### src/rtl/alu_execute.sv
// Execute stage: single-cycle ALU ops plus a 32-cycle iterative shift-add multiplier.
// Results, destination index and flags are registered and held until the next completion.
module alu_execute (
  input  logic        Clock,
  input  logic        Reset_n,
  input  logic        Start,
  input  logic [3:0]  Opcode,
  input  logic [3:0]  Dest_in,
  input  logic [31:0] Operand_1,
  input  logic [31:0] Operand_2,
  output logic        Busy,
  output logic        Done,
  output logic [31:0] ALU_Result,
  output logic [3:0]  Destination,
  output logic        Write_enable,
  output logic [3:0]  Flags,
  output logic [1:0]  debug_state
);

  localparam logic [1:0] S_IDLE = 2'd0;
  localparam logic [1:0] S_MUL  = 2'd1;
  localparam logic [1:0] S_DONE = 2'd2;

  localparam logic [3:0] OP_ADD = 4'd0;
  localparam logic [3:0] OP_SUB = 4'd1;
  localparam logic [3:0] OP_AND = 4'd2;
  localparam logic [3:0] OP_ORR = 4'd3;
  localparam logic [3:0] OP_EOR = 4'd4;
  localparam logic [3:0] OP_MOV = 4'd5;
  localparam logic [3:0] OP_LSL = 4'd6;
  localparam logic [3:0] OP_LSR = 4'd7;
  localparam logic [3:0] OP_MUL = 4'd8;
  localparam logic [3:0] OP_CMP = 4'd9;

  // Handshake: Start is sampled only while Busy=0; the op completes with a one-cycle Done pulse.
  logic [1:0]  state;
  logic [3:0]  op_q;
  logic [3:0]  dest_q;
  logic [31:0] mcand;
  logic [31:0] mplier;
  logic [31:0] acc;
  logic [4:0]  cnt;

  logic [32:0] sum33;
  logic [31:0] diff;
  logic [31:0] alu_res;
  logic [3:0]  alu_flags;
  logic        res_wr;
  logic        flag_wr;
  logic [31:0] acc_next;

  always_comb begin
    sum33     = {1'b0, Operand_1} + {1'b0, Operand_2};
    diff      = Operand_1 - Operand_2;
    alu_res   = 32'd0;
    alu_flags = 4'd0;
    res_wr    = 1'b0;
    flag_wr   = 1'b0;
    case (Opcode)
      OP_ADD: begin
        alu_res   = sum33[31:0];
        alu_flags = {sum33[31], (sum33[31:0] == 32'd0), sum33[32],
                     (Operand_1[31] == Operand_2[31]) && (sum33[31] != Operand_1[31])};
        res_wr    = 1'b1;
        flag_wr   = 1'b1;
      end
      OP_SUB, OP_CMP: begin
        alu_res   = diff;
        alu_flags = {diff[31], (diff == 32'd0), (Operand_1 >= Operand_2),
                     (Operand_1[31] != Operand_2[31]) && (diff[31] != Operand_1[31])};
        res_wr    = (Opcode == OP_SUB);
        flag_wr   = 1'b1;
      end
      OP_AND: begin alu_res = Operand_1 & Operand_2; res_wr = 1'b1; end
      OP_ORR: begin alu_res = Operand_1 | Operand_2; res_wr = 1'b1; end
      OP_EOR: begin alu_res = Operand_1 ^ Operand_2; res_wr = 1'b1; end
      OP_MOV: begin alu_res = Operand_2;              res_wr = 1'b1; end
      OP_LSL: begin alu_res = Operand_1 << Operand_2[4:0]; res_wr = 1'b1; end
      OP_LSR: begin alu_res = Operand_1 >> Operand_2[4:0]; res_wr = 1'b1; end
      default: ;
    endcase
  end

  assign acc_next = acc + (mplier[0] ? mcand : 32'd0);

  always_ff @(posedge Clock or negedge Reset_n) begin
    if (!Reset_n) begin
      state       <= S_IDLE;
      op_q        <= 4'd0;
      dest_q      <= 4'd0;
      mcand       <= 32'd0;
      mplier      <= 32'd0;
      acc         <= 32'd0;
      cnt         <= 5'd0;
      ALU_Result  <= 32'd0;
      Destination <= 4'd0;
      Flags       <= 4'd0;
    end else begin
      case (state)
        S_IDLE: begin
          if (Start) begin
            op_q   <= Opcode;
            dest_q <= Dest_in;
            if (Opcode == OP_MUL) begin
              mcand  <= Operand_1;
              mplier <= Operand_2;
              acc    <= 32'd0;
              cnt    <= 5'd0;
              state  <= S_MUL;
            end else begin
              if (res_wr) begin
                ALU_Result  <= alu_res;
                Destination <= Dest_in;
              end
              if (flag_wr) Flags <= alu_flags;
              state <= S_DONE;
            end
          end
        end
        S_MUL: begin
          // One partial product per cycle; ALU_Result is only touched on the last one.
          acc    <= acc_next;
          mcand  <= mcand << 1;
          mplier <= mplier >> 1;
          cnt    <= cnt + 5'd1;
          if (cnt == 5'd31) begin
            ALU_Result  <= acc_next;
            Destination <= dest_q;
            state       <= S_DONE;
          end
        end
        S_DONE:  state <= S_IDLE;
        default: state <= S_IDLE;
      endcase
    end
  end

  assign Busy         = (state != S_IDLE);
  assign Done         = (state == S_DONE);
  assign Write_enable = Done && (op_q <= OP_MUL);
  assign debug_state  = state;

endmodule

### config.mk
export PLATFORM = ihp-sg13g2
export DESIGN_NAME = alu_execute
export DESIGN_NICKNAME = d
export VERILOG_FILES = /design/src/rtl/alu_execute.sv
export SDC_FILE = /design/constraint.sdc
export NUM_CORES = 1
export LEC_CHECK = 0
export ABC_CLOCK_PERIOD_IN_PS = 2950
export BUFFER_PORTS_ARGS = -buffer_cell sg13g2_buf_2
export CAP_MARGIN = 20
export CORE_UTILIZATION = 45
export CTS_CLUSTER_SIZE = 6
export DETAILED_ROUTE_END_ITERATION = 8
export SYNTH_ARGS = -nofsm -noshare
export SYNTH_HDL_FRONTEND = slang
export SYNTH_SLANG_ARGS = --single-unit
### constraint.sdc
create_clock -name Clock -period 2.95 [get_ports Clock]
set_input_delay 0.1475 -clock Clock [delete_from_list [all_inputs] [get_ports Clock]]
set_output_delay 0.1475 -clock Clock [all_outputs]
set_load 0.005 [all_outputs]
### ihp-sg13g2_excerpts/config.mk
# From ihp-sg13g2/config.mk (excerpt)
# The design's config.mk overrides what is set with ?=.
export DONT_USE_CELLS += \
sg13g2_lgcp_1 \
sg13g2_sighold \
sg13g2_slgcp_1 \
sg13g2_dfrbp_2
export MIN_ROUTING_LAYER    ?= Metal2
export MAX_ROUTING_LAYER    ?= Metal5
### ihp-sg13g2_excerpts/tech.lef
# From ihp-sg13g2/lef/sg13g2_tech.lef (excerpt)
LAYER Metal2
  TYPE ROUTING ;
  DIRECTION VERTICAL ;
  PITCH 0.48 ;
  WIDTH 0.20 ;
END Metal2
LAYER Metal3
  TYPE ROUTING ;
  DIRECTION HORIZONTAL ;
  PITCH 0.42 ;
  WIDTH 0.20 ;
END Metal3
LAYER Metal4
  TYPE ROUTING ;
  DIRECTION VERTICAL ;
  PITCH 0.48 ;
  WIDTH 0.20 ;
END Metal4
LAYER Metal5
  TYPE ROUTING ;
  DIRECTION HORIZONTAL ;
  PITCH 0.42 ;
  WIDTH 0.20 ;
END Metal5
# From ihp-sg13g2/lef/sg13g2_stdcell.lef (excerpt)
SITE CoreSite
  CLASS CORE ;
  SIZE 0.48 BY 3.78 ;
END CoreSite
### ihp-sg13g2_excerpts/setRC.tcl
# From ihp-sg13g2/setRC.tcl (excerpt)
# Resistance in kohm and capacitance in pF, per um of wire. Final timing uses extracted values instead.
set_layer_rc -layer Metal2 -resistance 2.53519E-03 -capacitance 1.69121E-04
set_layer_rc -layer Metal3 -resistance 1.54329E-03 -capacitance 1.82832E-04
set_layer_rc -layer Metal4 -resistance 6.31424E-04 -capacitance 1.66454E-04
set_layer_rc -layer Metal5 -resistance 6.84051E-04 -capacitance 8.57431E-05
set_wire_rc -signal -resistance 2.07259E-03 -capacitance 1.73072E-04
set_wire_rc -clock -resistance 2.48603E-03 -capacitance 1.44812E-04
### ihp-sg13g2_excerpts/cells.lib
/* An excerpt, not the whole library; the values are those that the flow read. It holds, for a
   selection of cell families, the type with the most total area after synthesis of run 1. Some
   cells of the worst setup path after synthesis of run 1 are included. Some of that path's arcs
   have their delay table, in full. Everything else is left out. */
/* ihp-sg13g2/lib/sg13g2_stdcell_typ_1p20V_25C.lib */
library (sg13g2_stdcell_typ_1p20V_25C) {
  delay_model : table_lookup;
  capacitive_load_unit (1,pf);
  leakage_power_unit : "1pW";
  time_unit : "1ns";
  voltage_unit : "1V";
  nom_temperature : 25;
  nom_voltage : 1.2;
  operating_conditions (sg13g2_stdcell_typ_1p20V_25C) {
    process : 1;
    temperature : 25;
    voltage : 1.2;
  }
  lu_table_template (TIMING_DELAY_7x7ds1) {
    variable_1 : input_net_transition;
    variable_2 : total_output_net_capacitance;
  }
  cell (sg13g2_dfrbpq_1) {
    area : 48.9888;
    cell_leakage_power : 510.516;
    pin (Q) {
      direction : "output";
      function : "IQ";
      max_capacitance : 0.3;
    }
    pin (CLK) {
      direction : "input";
      capacitance : 0.00276968;
      rise_capacitance : 0.00296935;
      fall_capacitance : 0.00253673;
    }
    pin (D) {
      direction : "input";
      capacitance : 0.00141962;
      rise_capacitance : 0.00140953;
      fall_capacitance : 0.00142972;
    }
    pin (RESET_B) {
      direction : "input";
      capacitance : 0.00508666;
      rise_capacitance : 0.00509659;
      fall_capacitance : 0.00507838;
    }
    ff (IQ,IQN) {
      clear : "RESET_B'";
      clocked_on : "CLK";
      next_state : "D";
    }
  }
  cell (sg13g2_mux2_1) {
    area : 18.144;
    cell_leakage_power : 246.339;
    pin (X) {
      direction : "output";
      function : "(!S*A0)+(S*A1)";
      max_capacitance : 0.3;
    }
    pin (A0) {
      direction : "input";
      capacitance : 0.00278055;
      rise_capacitance : 0.00282301;
      fall_capacitance : 0.00273808;
    }
    pin (A1) {
      direction : "input";
      capacitance : 0.00288461;
      rise_capacitance : 0.0029269;
      fall_capacitance : 0.00284232;
    }
    pin (S) {
      direction : "input";
      capacitance : 0.00505031;
      rise_capacitance : 0.00509659;
      fall_capacitance : 0.00500403;
    }
  }
  cell (sg13g2_o21ai_1) {
    area : 9.072;
    cell_leakage_power : 126.64;
    pin (Y) {
      direction : "output";
      function : "!((A1+A2)*B1)";
      max_capacitance : 0.3;
      timing () {
        related_pin : "A1";
        timing_sense : negative_unate;
        timing_type : combinational;
        cell_fall (TIMING_DELAY_7x7ds1) {
          index_1 ("0.0186, 0.0966, 0.174, 0.3294, 0.6408, 1.263, 2.5074");
          index_2 ("0.001, 0.0234, 0.039, 0.0648, 0.108, 0.18, 0.3");
          values ( \
            "0.0463427, 0.141384, 0.206096, 0.312835, 0.491527, 0.788969, 1.28459", \
            "0.0732122, 0.176555, 0.241735, 0.348663, 0.527427, 0.824863, 1.32033", \
            "0.089886, 0.206298, 0.274053, 0.382101, 0.560917, 0.858647, 1.35448", \
            "0.11147, 0.254549, 0.329951, 0.444608, 0.626838, 0.925009, 1.42063", \
            "0.137592, 0.328458, 0.419869, 0.550991, 0.749079, 1.05726, 1.55546", \
            "0.166737, 0.433131, 0.552685, 0.716619, 0.949946, 1.29328, 1.81636", \
            "0.199399, 0.565233, 0.732938, 0.954609, 1.25187, 1.66783, 2.264" \
          );
        }
      }
    }
    pin (A1) {
      direction : "input";
      capacitance : 0.00337155;
      rise_capacitance : 0.00346418;
      fall_capacitance : 0.00327892;
    }
    pin (A2) {
      direction : "input";
      capacitance : 0.0033406;
      rise_capacitance : 0.00352754;
      fall_capacitance : 0.00315366;
    }
    pin (B1) {
      direction : "input";
      capacitance : 0.00320963;
      rise_capacitance : 0.00329962;
      fall_capacitance : 0.00311964;
    }
  }
  cell (sg13g2_or3_1) {
    area : 12.7008;
    pin (X) {
      direction : "output";
      function : "(A+B+C)";
      max_capacitance : 0.3;
      timing () {
        related_pin : "C";
        timing_sense : positive_unate;
        timing_type : combinational;
        cell_fall (TIMING_DELAY_7x7ds1) {
          index_1 ("0.0186, 0.0966, 0.174, 0.3294, 0.6408, 1.263, 2.5074");
          index_2 ("0.001, 0.0234, 0.039, 0.0648, 0.108, 0.18, 0.3");
          values ( \
            "0.11264, 0.18736, 0.225768, 0.284654, 0.381402, 0.541525, 0.807811", \
            "0.141305, 0.216676, 0.254781, 0.314059, 0.410709, 0.570823, 0.837259", \
            "0.164365, 0.241043, 0.27962, 0.339115, 0.436031, 0.596188, 0.862563", \
            "0.199386, 0.278259, 0.316905, 0.37684, 0.474305, 0.634851, 0.901166", \
            "0.247848, 0.333104, 0.372336, 0.432446, 0.529649, 0.690653, 0.957826", \
            "0.310212, 0.407046, 0.448191, 0.509213, 0.606431, 0.766258, 1.0334", \
            "0.393843, 0.510343, 0.555991, 0.619816, 0.718433, 0.879112, 1.14576" \
          );
        }
      }
    }
    pin (A) {
      direction : "input";
      capacitance : 0.00259423;
      rise_capacitance : 0.00260481;
      fall_capacitance : 0.00258366;
    }
    pin (B) {
      direction : "input";
      capacitance : 0.00252763;
      rise_capacitance : 0.00256438;
      fall_capacitance : 0.00249088;
    }
    pin (C) {
      direction : "input";
      capacitance : 0.00240308;
      rise_capacitance : 0.00249939;
      fall_capacitance : 0.00230678;
    }
  }
}
* Cells and area after synthesis of run 1, for the excerpt's cell types
** Cells by type
- dfrbpq_1 :: number 151, total area 7397.3 um^2
- o21ai_1 :: number 399, total area 3619.7 um^2
- mux2_1 :: number 134, total area 2431.3 um^2
- or3_1 :: number 9, total area 114.3 um^2
- other types (32) :: number 2004, total area 18322.3 um^2
- all cells :: number 2697, total area 31884.9 um^2

* Slew, load and delay along the worst setup path after synthesis of run 1
No wires, ideal clock.
** Start of the path
- Path kind :: input to register
- Arrival at the input port :: 0.1475 ns
** Arcs
- buf_4 :: timing arc A->X, transitions rise->rise, input slew 0.0000 ns, fanout 3, output load 0.0109 pF, arc delay 0.0690 ns
- xnor2_1 :: timing arc B->Y, transitions rise->rise, input slew 0.0278 ns, fanout 3, output load 0.0144 pF, arc delay 0.1308 ns
- nand4_1 :: timing arc D->Y, transitions rise->fall, input slew 0.1480 ns, fanout 1, output load 0.0023 pF, arc delay 0.1314 ns
- or3_1 :: timing arc C->X, transitions fall->fall, input slew 0.0714 ns, fanout 1, output load 0.0058 pF, arc delay 0.1482 ns
- nor4_2 :: timing arc A->Y, transitions fall->rise, input slew 0.0430 ns, fanout 5, output load 0.0164 pF, arc delay 0.2118 ns
- o21ai_1 :: timing arc A1->Y, transitions rise->fall, input slew 0.1991 ns, fanout 2, output load 0.0060 pF, arc delay 0.1201 ns
- a221oi_1 :: timing arc A2->Y, transitions fall->rise, input slew 0.0747 ns, fanout 1, output load 0.0039 pF, arc delay 0.1660 ns
- buf_4 :: timing arc A->X, transitions rise->rise, input slew 0.1186 ns, fanout 7, output load 0.0214 pF, arc delay 0.1380 ns
- nor4_1 :: timing arc B->Y, transitions rise->fall, input slew 0.0425 ns, fanout 1, output load 0.0058 pF, arc delay 0.0526 ns
- nor4_2 :: timing arc A->Y, transitions fall->rise, input slew 0.0518 ns, fanout 3, output load 0.0082 pF, arc delay 0.1651 ns
- and4_1 :: timing arc B->X, transitions rise->rise, input slew 0.1319 ns, fanout 2, output load 0.0056 pF, arc delay 0.1849 ns
- or3_2 :: timing arc A->X, transitions rise->rise, input slew 0.0505 ns, fanout 1, output load 0.0087 pF, arc delay 0.1048 ns
- buf_8 :: timing arc A->X, transitions rise->rise, input slew 0.0345 ns, fanout 6, output load 0.0233 pF, arc delay 0.0723 ns
- a221oi_1 :: timing arc C1->Y, transitions rise->fall, input slew 0.0258 ns, fanout 1, output load 0.0057 pF, arc delay 0.0388 ns
- nor4_2 :: timing arc B->Y, transitions fall->rise, input slew 0.0918 ns, fanout 1, output load 0.0087 pF, arc delay 0.1767 ns
- buf_8 :: timing arc A->X, transitions rise->rise, input slew 0.1372 ns, fanout 7, output load 0.0238 pF, arc delay 0.1158 ns
- or4_1 :: timing arc D->X, transitions rise->rise, input slew 0.0309 ns, fanout 1, output load 0.0031 pF, arc delay 0.0697 ns
- nand4_1 :: timing arc C->Y, transitions rise->fall, input slew 0.0294 ns, fanout 1, output load 0.0027 pF, arc delay 0.0966 ns
- mux2_1 :: timing arc A0->X, transitions fall->fall, input slew 0.0724 ns, fanout 1, output load 0.0014 pF, arc delay 0.1204 ns
** End of the path
- Arrival :: 2.4606 ns
- Required time :: 2.8280 ns
- Slack :: 0.3674 ns

==> results.yml, run 1 <==
timing:
  fanout_violations: 1
  tightest_slew_ns: 0.5464
  finClkSkew_ns: 0.04344
  fmax_ghz: 0.3559
  slew_viol_final: 0
  max_slew_margin_pct: 78.21
  hold_viol: 0
  finalCritPeriodShare_pct: 95.25
  timing.hold.ws_ns: 0.05667
  finalSetupViolCount: 0
  period_minus_slack_ns: 2.810
setup_path:
  cp_max_fo: 8
  critical_path.cell_chain: "dlygate4sd3_1 -> buf_2 -> buf_1 -> nand2b_1 -> nand3_1 -> o21ai_1 -> nand2_1 -> a21oi_1 -> a221oi_1 -> buf_1 -> nor3_1 -> o21ai_1 -> o21ai_1 -> mux2_1 -> a22oi_1 -> a21o_1 -> nor4_1 -> a22oi_1 -> o21ai_1"
  criticalPathCategory: "primary input to register"
  slowest_delay_ns: 0.35
  crit_top_cell: "o21ai_1"
  cp-end-kind: "register"
  cp.required_ns: 3.18
  cp_data_arrival_time_ns: 3.04
  cpMaxStageDelayCell: "dlygate4sd3_1"
  worstReg2RegStart: "acc[0]"
  crit_start: "Operand_2[14]"
  crit_path_start_kind: "primary input"
grt:
  overflow: 0
  grt_pass1_wl_mm: 135.4
  grt_use_total_pct: 12.86
  busiest_layer: "Metal2"
  antenna_found_initial: 0
  gr-usage-metal4_pct: 1.050
  grt_util_metal3_pct: 21.82
  grt_max_degree: 17
  grt.metal2_usage_pct: 29.23
  first_global_vias: 19095
routing:
  routedWlPerCell_um: 31.61
  viasPerCell: 6.882
  drc: 0
  drtIter0Drc: 1593
  wl_mm: 91.84
  drt-pass1-iter-count: 5
  vias: 19991
  ant_nets: 0
power:
  ir_worst_vdd_uv: 6536
  leakagePower_uw: 2.374
  p_per_area_mw_per_mm2: 274.7
  power_uw: 9555
worst_hold_path:
  hold_class: "primary input to register"
  hold_start: "Operand_1[30]"
clock_network:
  clk_pin_slew_ns: 0.03
  cts_tree: "done"
  cts_buffers: 49
  clk_latency_ns: 0.41
  clockRootBuffer: "buf_8"
  clock_sinks: 151
  clock_path_buffers: 3
  htreeDepth: 5
cells_and_area:
  nNetsFinal: 2973
  drive_above_1_share_pct: 7.126
  diodes: 0
  flow.area_growth_from_synthesis_pct: 9.087
  final_cell_count_no_fill: 2905
  final_area_mm2: 0.03479
die:
  nWellTaps: 0
  design.core.area_mm2: 0.07036
  std_cell_rows: 70
  start_util_pct: 45.32
  die_w_um: 301.2
  die_area_mm2: 0.09072
  die_y_um: 301.2
  io_pins: 120
synth:
  syn_area_per_cell_um2: 11.82
  yosysUniqueCellTypes: 36
  syn_nets: 2772
  yosysSeqAreaShare_pct: 23.20
  yosysWarnings: 1
  synth-seq-cells: 151
  syn_area_mm2: 0.03189
  syn-instance-count: 2697
  synth_flop_cell: "dfrbpq_1"
placement:
  gp_congestion: 0.6348
  dp_hpwl_mm: 76.41
  port-buffer-count: 119
  placed_cell_area_mm2: 0.03267
  dp.cells: 2809
outcome:
  status: "complete, but fails checks"
  violations: "fanout limit"
job:
  cap_violations: 0
## Yosys cell counts (7+ instances only)
library cell | n | area share (%)
a21o_1 | 50 | 2.0
a21oi_1 | 253 | 7.2
a221oi_1 | 58 | 2.6
a22oi_1 | 84 | 2.9
and2_1 | 81 | 2.3
and3_1 | 14 | 0.56
buf_1 | 298 | 6.8
buf_2 | 30 | 0.85
buf_4 | 11 | 0.50
buf_8 | 8 | 0.59
dfrbpq_1 | 151 | 23
inv_1 | 85 | 1.5
mux2_1 | 134 | 7.6
nand2_1 | 267 | 6.1
nand2b_1 | 46 | 1.3
nand3_1 | 54 | 1.5
nand3b_1 | 10 | 0.40
nand4_1 | 19 | 0.65
nor2_1 | 311 | 7.1
nor2b_1 | 51 | 1.5
nor3_1 | 56 | 1.6
nor4_1 | 23 | 0.79
o21ai_1 | 399 | 11
or2_1 | 25 | 0.71
or3_1 | 9 | 0.36
or4_1 | 7 | 0.32
xnor2_1 | 86 | 3.9
xor2_1 | 58 | 2.6
## critical path, delay by kind of cell
kind,cells,cell delay (ns)
muxes,1,0.18
buffers and inverters,4,0.76
and+or+nand+nor,5,0.65
AOI/OAI and AO/OA,9,1.28
## repair_timing
| action | in CTS | in global routing |
|---|---|---|
| setup buffers | 0 | 14 |
| setup endpoints to repair | 0 | 10 |
| hold buffers | 12 | 12 |
| resized for setup | 0 | 10 |
| hold endpoints to repair | 16 | 13 |
## cells in the final DEF (no fill, tap or decap), types with 3 or more instances in the layout
cell           count
a221oi_1          58
nand2_1          267
nor2b_1           51
a21o_1            50
or3_1              9
nor4_2             6
dlygate4sd3_1     24
and2_1            81
nand4_1           19
or4_1              7
nand3_1           54
dfrbpq_1         150
buf_2            136
or2_1             25
and3_1            14
nor4_1            21
o21ai_1          399
nand2b_1          46
a21oi_1          250
mux4_1             3
nand3b_1          10
nor2_1           311
nor3_1            53
xor2_1            58
and4_1             4
mux2_1           134
buf_8             35
nor3_2             7
buf_1            336
inv_1             94
a21oi_2            3
xnor2_1           86
a22oi_1           84
buf_16            16
## through the flow
stage / TNS, ns / util, % / setup WS (ns)
finish: 0 / 49.44 / 0.1400
CTS: 0 / 48.92 / 0.09778
floorplan: 0 / - / 0.3674
detailed placement: -1.445 / 46.43 / -0.2354
global placement: -0.9615 / 46.43 / -0.1775
global route: -0.02199 / 49.44 / -0.02003
## cells by family after synthesis
logic type	Yosys count	synth area share [%]
flops	151	23.20
buf+inv	434	10.35
simple gates	987	25.87
xor+xnor	144	6.555
mux	137	7.984
compound gates	844	26.04
## flip-flops by register name (all words and copies together), names as in the netlist
register     count
dest_q           4
mplier          32
Destination      4
acc             32
cnt              5
op_q             4
Flags            4
debug_state      2
ALU_Result      32
mcand           32
## worst paths after layout
kind | end | slack (ns) | depth (start not counted)
worst max-delay path | Flags[2] | 0.14 | 19
worst min-delay path | mcand[30] | 0.06 | 3
worst max register to register | ALU_Result[31] | 0.24 | 17
worst min register to register | ALU_Result[24] | 0.28 | 2
max in group asynchronous | mplier[30] | 1.67 | 5
min in group asynchronous | acc[16] | 0.40 | 2
## cell type report
class	count	area, µm²
clock buffers	49	1504
clock inverters	9	48.99
fillers	4383	35580
inverters	86	469.9
multi-input cells	2112	21250
flip-flops and latches	151	7399
repair buffers	498	4111
## metal layers
layer / share of wire, % / wire (µm) / up-vias
Metal1: - / - / 9741
Metal2: 46 / 41800 / 9224
Metal3: 47 / 42720 / 979
Metal4: 7.5 / 6877 / 47
Metal5: 0.48 / 437 / -
## power by group
part | total (µW) | switching (µW) | internal [µW]
Sequential | 4180 | 467 | 3710
Clock | 2370 | 752 | 1620
Combinational | 3000 | 1790 | 1210
Note: power is estimated with default switching activity, not from simulation.
==> run 2: changes to the inputs <==
- ABC_CLOCK_PERIOD_IN_PS: 2950 -> 3500
- clock period: 2.95 -> 3.5 ns (I/O delays scaled with it)
==> results.yml, run 2 (same netlist as run 1, synthesis figures left out) <==
outcome:
  status: "complete, but fails checks"
  violations: "fanout limit"
clock_network:
  cts_setup_buffers: 0
  cts.repair.resized: 0
  clock_sinks: 151
  cts_buffers: 49
  cts_tree: "done"
  clk_latency_ns: 0.40
  clk_pin_slew_ns: 0.03
  clock_path_buffers: 3
  htreeDepth: 5
  clockRootBuffer: "buf_8"
cells_and_area:
  final_cell_mix: "399 x o21ai_1, 311 x nor2_1, 286 x buf_1"
  flow.area_growth_from_synthesis_pct: 6.623
  drive_above_1_share_pct: 6.471
  nNetsFinal: 2896
  diodes: 0
  final_common_cell: "o21ai_1"
routing:
  vias: 20151
  drc: 0
  drt-pass1-iter-count: 6
  drtIter0Drc: 1775
  ant_nets: 0
  wl_mm: 91.52
  viasPerCell: 7.126
  routedWlPerCell_um: 32.36
power:
  seqPwrFrac_pct: 44.0
  clkPwrFrac_pct: 25.2
  sw_frac_of_total_pct: 31.68
  ir_worst_vdd_uv: 7452
  p_comb_share_pct: 30.8
  leakagePower_uw: 2.410
  power.internal_uw: 5466
  p_sw_uw: 2536
  power_uw: 8004
  p_per_area_mw_per_mm2: 235.4
grt:
  gr-usage-metal4_pct: 1.448
  antenna_found_initial: 0
  grt_use_total_pct: 12.82
  grt_max_degree: 17
  grt.metal2_usage_pct: 29.21
  first_global_vias: 18810
  grt_util_metal3_pct: 21.41
  busiest_layer: "Metal2"
  grt_pass1_wl_mm: 134.9
  overflow: 0
setup_path:
  worstReg2RegStart: "mcand[0]"
  cpMaxStageDelayCell: "a221oi_1"
  cp_max_fo: 7
  cp-end-kind: "register"
  regToRegSetupSlack_ns: 0.39
  cp.required_ns: 3.78
  crit_start: "Operand_2[0]"
  cp_data_arrival_time_ns: 3.44
  critical-path-top-delay-family: "simple AND/OR/NAND/NOR gates"
  slowest_delay_ns: 0.49
  critical_path.cell_chain: "buf_2 -> nor2b_2 -> a221oi_1 -> nor4_1 -> nor4_2 -> o21ai_1 -> a221oi_1 -> nor4_1 -> nor4_2 -> and4_1 -> or3_2 -> a221oi_1 -> nor4_2 -> or4_1 -> nand4_1 -> mux2_1"
  criticalPathCategory: "primary input to register"
  crit_path_start_kind: "primary input"
  path_buf_inv: 1
worst_hold_path:
  hold_class: "primary input to register"
  hold_start: "Operand_2[7]"
die:
  io_pins: 120
  start_util_pct: 45.32
  design.core.area_mm2: 0.07036
  nWellTaps: 0
  die_y_um: 301.2
  std_cell_rows: 70
  die_w_um: 301.2
  die_area_mm2: 0.09072
timing:
  rsz0062_at_grt: "no"
  finClkSkew_ns: 0.02749
  tightest_slew_ns: 0.7230
  tns_ns: 0
  max_slew_margin_pct: 71.16
  fanout_violations: 1
  slew_viol_final: 0
  timing.hold.ws_ns: 0.05716
  finalCritPeriodShare_pct: 90.31
  period_minus_slack_ns: 3.161
  hold_viol: 0
  fmax_ghz: 0.3164
  finalSetupViolCount: 0
job:
  cap_violations: 0
placement:
  port-buffer-count: 119
  gp_congestion: 0.6351
  dp_hpwl_mm: 75.70
## run 2: cell count changes in the layout (fill, tap and decap cells not counted), sizes merged
cell	delta
buf	-65
dlygate4sd3	-12
## run 2: power by group through the flow
stage | registers (µW) | clock network [µW] | logic, µW
floorplan | 3250 | 0 | 1990
global placement | 3510 | 0 | 2340
detailed placement | 3530 | 0 | 2400
CTS | 3520 | 2030 | 2420
global route | 3590 | 2130 | 2700
finish | 3520 | 2020 | 2470
## run 2: worst register-to-register path, stage by stage (launching register included)
cell and delay (ns):
dfrbpq_1 0.23, a21o_1 0.14, a221oi_1 0.17, o21ai_1 0.22
o21ai_1 0.21, a21o_1 0.15, nand3_1 0.18, a221oi_1 0.34
a21oi_1 0.17, o21ai_1 0.21, a21oi_1 0.13, nor3_1 0.23
xnor2_1 0.24, xnor2_1 0.14, a21oi_1 0.09, mux2_1 0.12
## run 2: per-stage QoR
stage	setup slack (ns)	util (%)	cell area [µm²]	cells
finish	0.3392	48.32	34000	2828
CTS	0.3848	48.18	33900	2822
global placement	0.09890	45.84	32250	2758
floorplan	0.8899	-	31890	2697
detailed placement	0.003849	45.84	32250	2758
global route	0.1687	48.32	34000	2828
## run 2: worst paths after layout
| check | to | cells after the start |
|---|---|---|
| worst max register to register | ALU_Result[28] | 15 |
| worst min-delay path | mplier[7] | 3 |
| worst min register to register | ALU_Result[24] | 2 |
| max in group asynchronous | mplier[26] | 6 |
| min in group asynchronous | acc[14] | 2 |
| worst max-delay path | Flags[0] | 16 |
## run 2: area by class of cell
cell class                      instances  area [µm²]
Clock inverter                          9       48.99
Multi-Input combinational cell       2112       21190
Clock buffer                           49        1504
Inverter                               86       469.9
Sequential cell                       151        7397
Timing Repair Buffer                  421        3387
Fill cell                            4406       36360
## run 2: repair_timing
action	4_1_cts	5_1_grt
hold buffers	6	6
endpoints found under the setup margin	0	0
endpoints found under the hold margin	7	7
## run 2: layer usage
metal / wire, µm / up-vias
Metal5: 201 / -
Metal3: 42460 / 1142
Metal4: 8267 / 59
Metal2: 40590 / 9363
Metal1: - / 9587
==> run 3: changes to the inputs <==
- ABC_CLOCK_PERIOD_IN_PS: 3500 -> 3200
- clock period: 3.5 -> 3.2 ns (I/O delays scaled with it)
==> results.yml, run 3 (same netlist as run 1, synthesis figures left out) <==
power:
  leakagePower_uw: 2.415
  power_uw: 8781
  ir_worst_vdd_uv: 8729
  p_per_area_mw_per_mm2: 257.3
setup_path:
  slowest_delay_ns: 0.31
  cp_data_arrival_time_ns: 3.25
  criticalPathCategory: "register to register"
  regToRegSetupSlack_ns: 0.23
  crit_path_end: "ALU_Result[28]"
  cp.required_ns: 3.48
  worstReg2RegStart: "mcand[0]"
  cp-end-kind: "register"
  cp_max_fo: 7
  crit_start: "mcand[0]"
  critical_path.cell_chain: "a21o_1 -> a221oi_1 -> o21ai_1 -> o21ai_1 -> a21o_1 -> nand3_1 -> a221oi_1 -> a21oi_1 -> o21ai_1 -> a22oi_1 -> nor3_1 -> xnor2_1 -> xnor2_1 -> a21oi_1 -> mux2_1"
  r2r-end: "ALU_Result[28]"
  cpMaxStageDelayCell: "a221oi_1"
  reg2reg_depth: 15
  crit_top_cell: "o21ai_1"
  crit_path_start_kind: "register"
routing:
  wl_mm: 91.35
  ant_nets: 0
  drtIter0Drc: 1632
  drc: 0
  drt-pass1-iter-count: 5
  routedWlPerCell_um: 32.16
  viasPerCell: 7.049
  vias: 20027
cells_and_area:
  flow.area_growth_from_synthesis_pct: 7.027
  final_common_cell: "o21ai_1"
  diodes: 0
  final_cell_count_no_fill: 2841
  fin_util_pct: 48.50
  nNetsFinal: 2909
  drive_above_1_share_pct: 6.793
  final_cell_mix: "399 x o21ai_1, 311 x nor2_1, 290 x buf_1"
  final_area_mm2: 0.03413
grt:
  antenna_found_initial: 0
  grt_use_total_pct: 12.79
  grt_pass1_wl_mm: 134.6
  first_global_vias: 18921
  grt_max_degree: 17
  overflow: 0
timing:
  rsz0062_at_grt: "no"
  fmax_ghz: 0.3369
  tightest_slew_ns: 0.6386
  hold_viol: 0
  finalCritPeriodShare_pct: 92.75
  slew_viol_final: 0
  finalSetupViolCount: 0
  period_minus_slack_ns: 2.968
  fanout_violations: 1
  finClkSkew_ns: 0.03416
  max_slew_margin_pct: 74.53
placement:
  dp_hpwl_mm: 75.97
  placed_cell_area_mm2: 0.03238
  gp_congestion: 0.6071
  dp.cells: 2770
  port-buffer-count: 119
outcome:
  status: "complete, but fails checks"
  violations: "fanout limit"
clock_network:
  clock_sinks: 151
  clockRootBuffer: "buf_8"
  clk_pin_slew_ns: 0.03
  clock_path_buffers: 3
  htreeDepth: 5
  cts_tree: "done"
  cts_buffers: 49
  clk_latency_ns: 0.40
die:
  die_y_um: 301.2
  io_pins: 120
  start_util_pct: 45.32
  die_w_um: 301.2
  nWellTaps: 0
  design.core.area_mm2: 0.07036
  std_cell_rows: 70
  die_area_mm2: 0.09072
job:
  cap_violations: 0
worst_hold_path:
  hold_class: "primary input to register"
## run 3: changes by cell type in the layout (fill, tap and decap cells not counted)
cell and change:
buf_1 +4, buf_2 +7, buf_4 +2, buf_8 +1, dlygate4sd3_1 -1
## run 3: how the worst min path moves through the flow
stage | start | endpoint | slack, ns | cells after the start
2_1_floorplan | Reset_n | ALU_Result[0] | 0.26 | 0
3_3_place_gp | ALU_Result[12] | ALU_Result[12] | 0.27 | 2
3_5_place_dp | mplier[4] | mplier[4] | 0.28 | 2
4_1_cts | Opcode[0] | op_q[0] | 0.005 | 2
5_1_grt | Operand_1[24] | mcand[24] | 0.03 | 3
6_report | Operand_2[4] | mplier[4] | 0.05 | 3
## run 3: repair_timing
item	CTS	global route
gates resized for setup	0	0
hold buffers	5	6
setup buffers	0	2
endpoints found under the setup margin	0	1
endpoints found under the hold margin	9	6
## run 3: critical path, delay by kind of cell, from the launching register on
| family | cells | cell delay, ns |
|---|---|---|
| AOI/OAI and AO/OA | 10 | 1.67 |
| xor gates and xnor gates | 2 | 0.38 |
| DFF | 1 | 0.23 |
| muxes | 1 | 0.13 |
| and+or+nand+nor | 2 | 0.43 |
## run 3: per-layer routing
| layer | vias up | routed length (µm) | GRT usage, % |
|---|---|---|---|
| Metal5 | - | 345 | 0.01524 |
| Metal3 | 992 | 42650 | 21.64 |
| Metal2 | 9380 | 41520 | 29.30 |
| Metal4 | 42 | 6841 | 0.9421 |
| Metal1 | 9613 | - | - |
## run 3: area by class of cell
class	count	area, µm²
clock buffers	49	1504
clock inverters	9	48.99
fillers	4341	36230
inverters	86	469.9
multi-input cells	2112	21190
flip-flops and latches	151	7397
repair buffers	434	3516
## run 3: stage by stage
stage	setup TNS [ns]	setup slack [ns]	hold WS, ns
3_3_place_gp	0	0.05752	0.2717
2_1_floorplan	0	0.6049	0.2570
4_1_cts	0	0.2096	0.004523
5_1_grt	0	0.01710	0.03417
3_5_place_dp	-0.07549	-0.04216	0.2766
6_report	0	0.2319	0.04589
## run 3: where the power goes
group	total (µW)	internal [µW]	switching, µW
Combinational	2710	1080	1630
Clock	2210	1490	713
Sequential	3860	3420	440
Total	8780	6000	2780
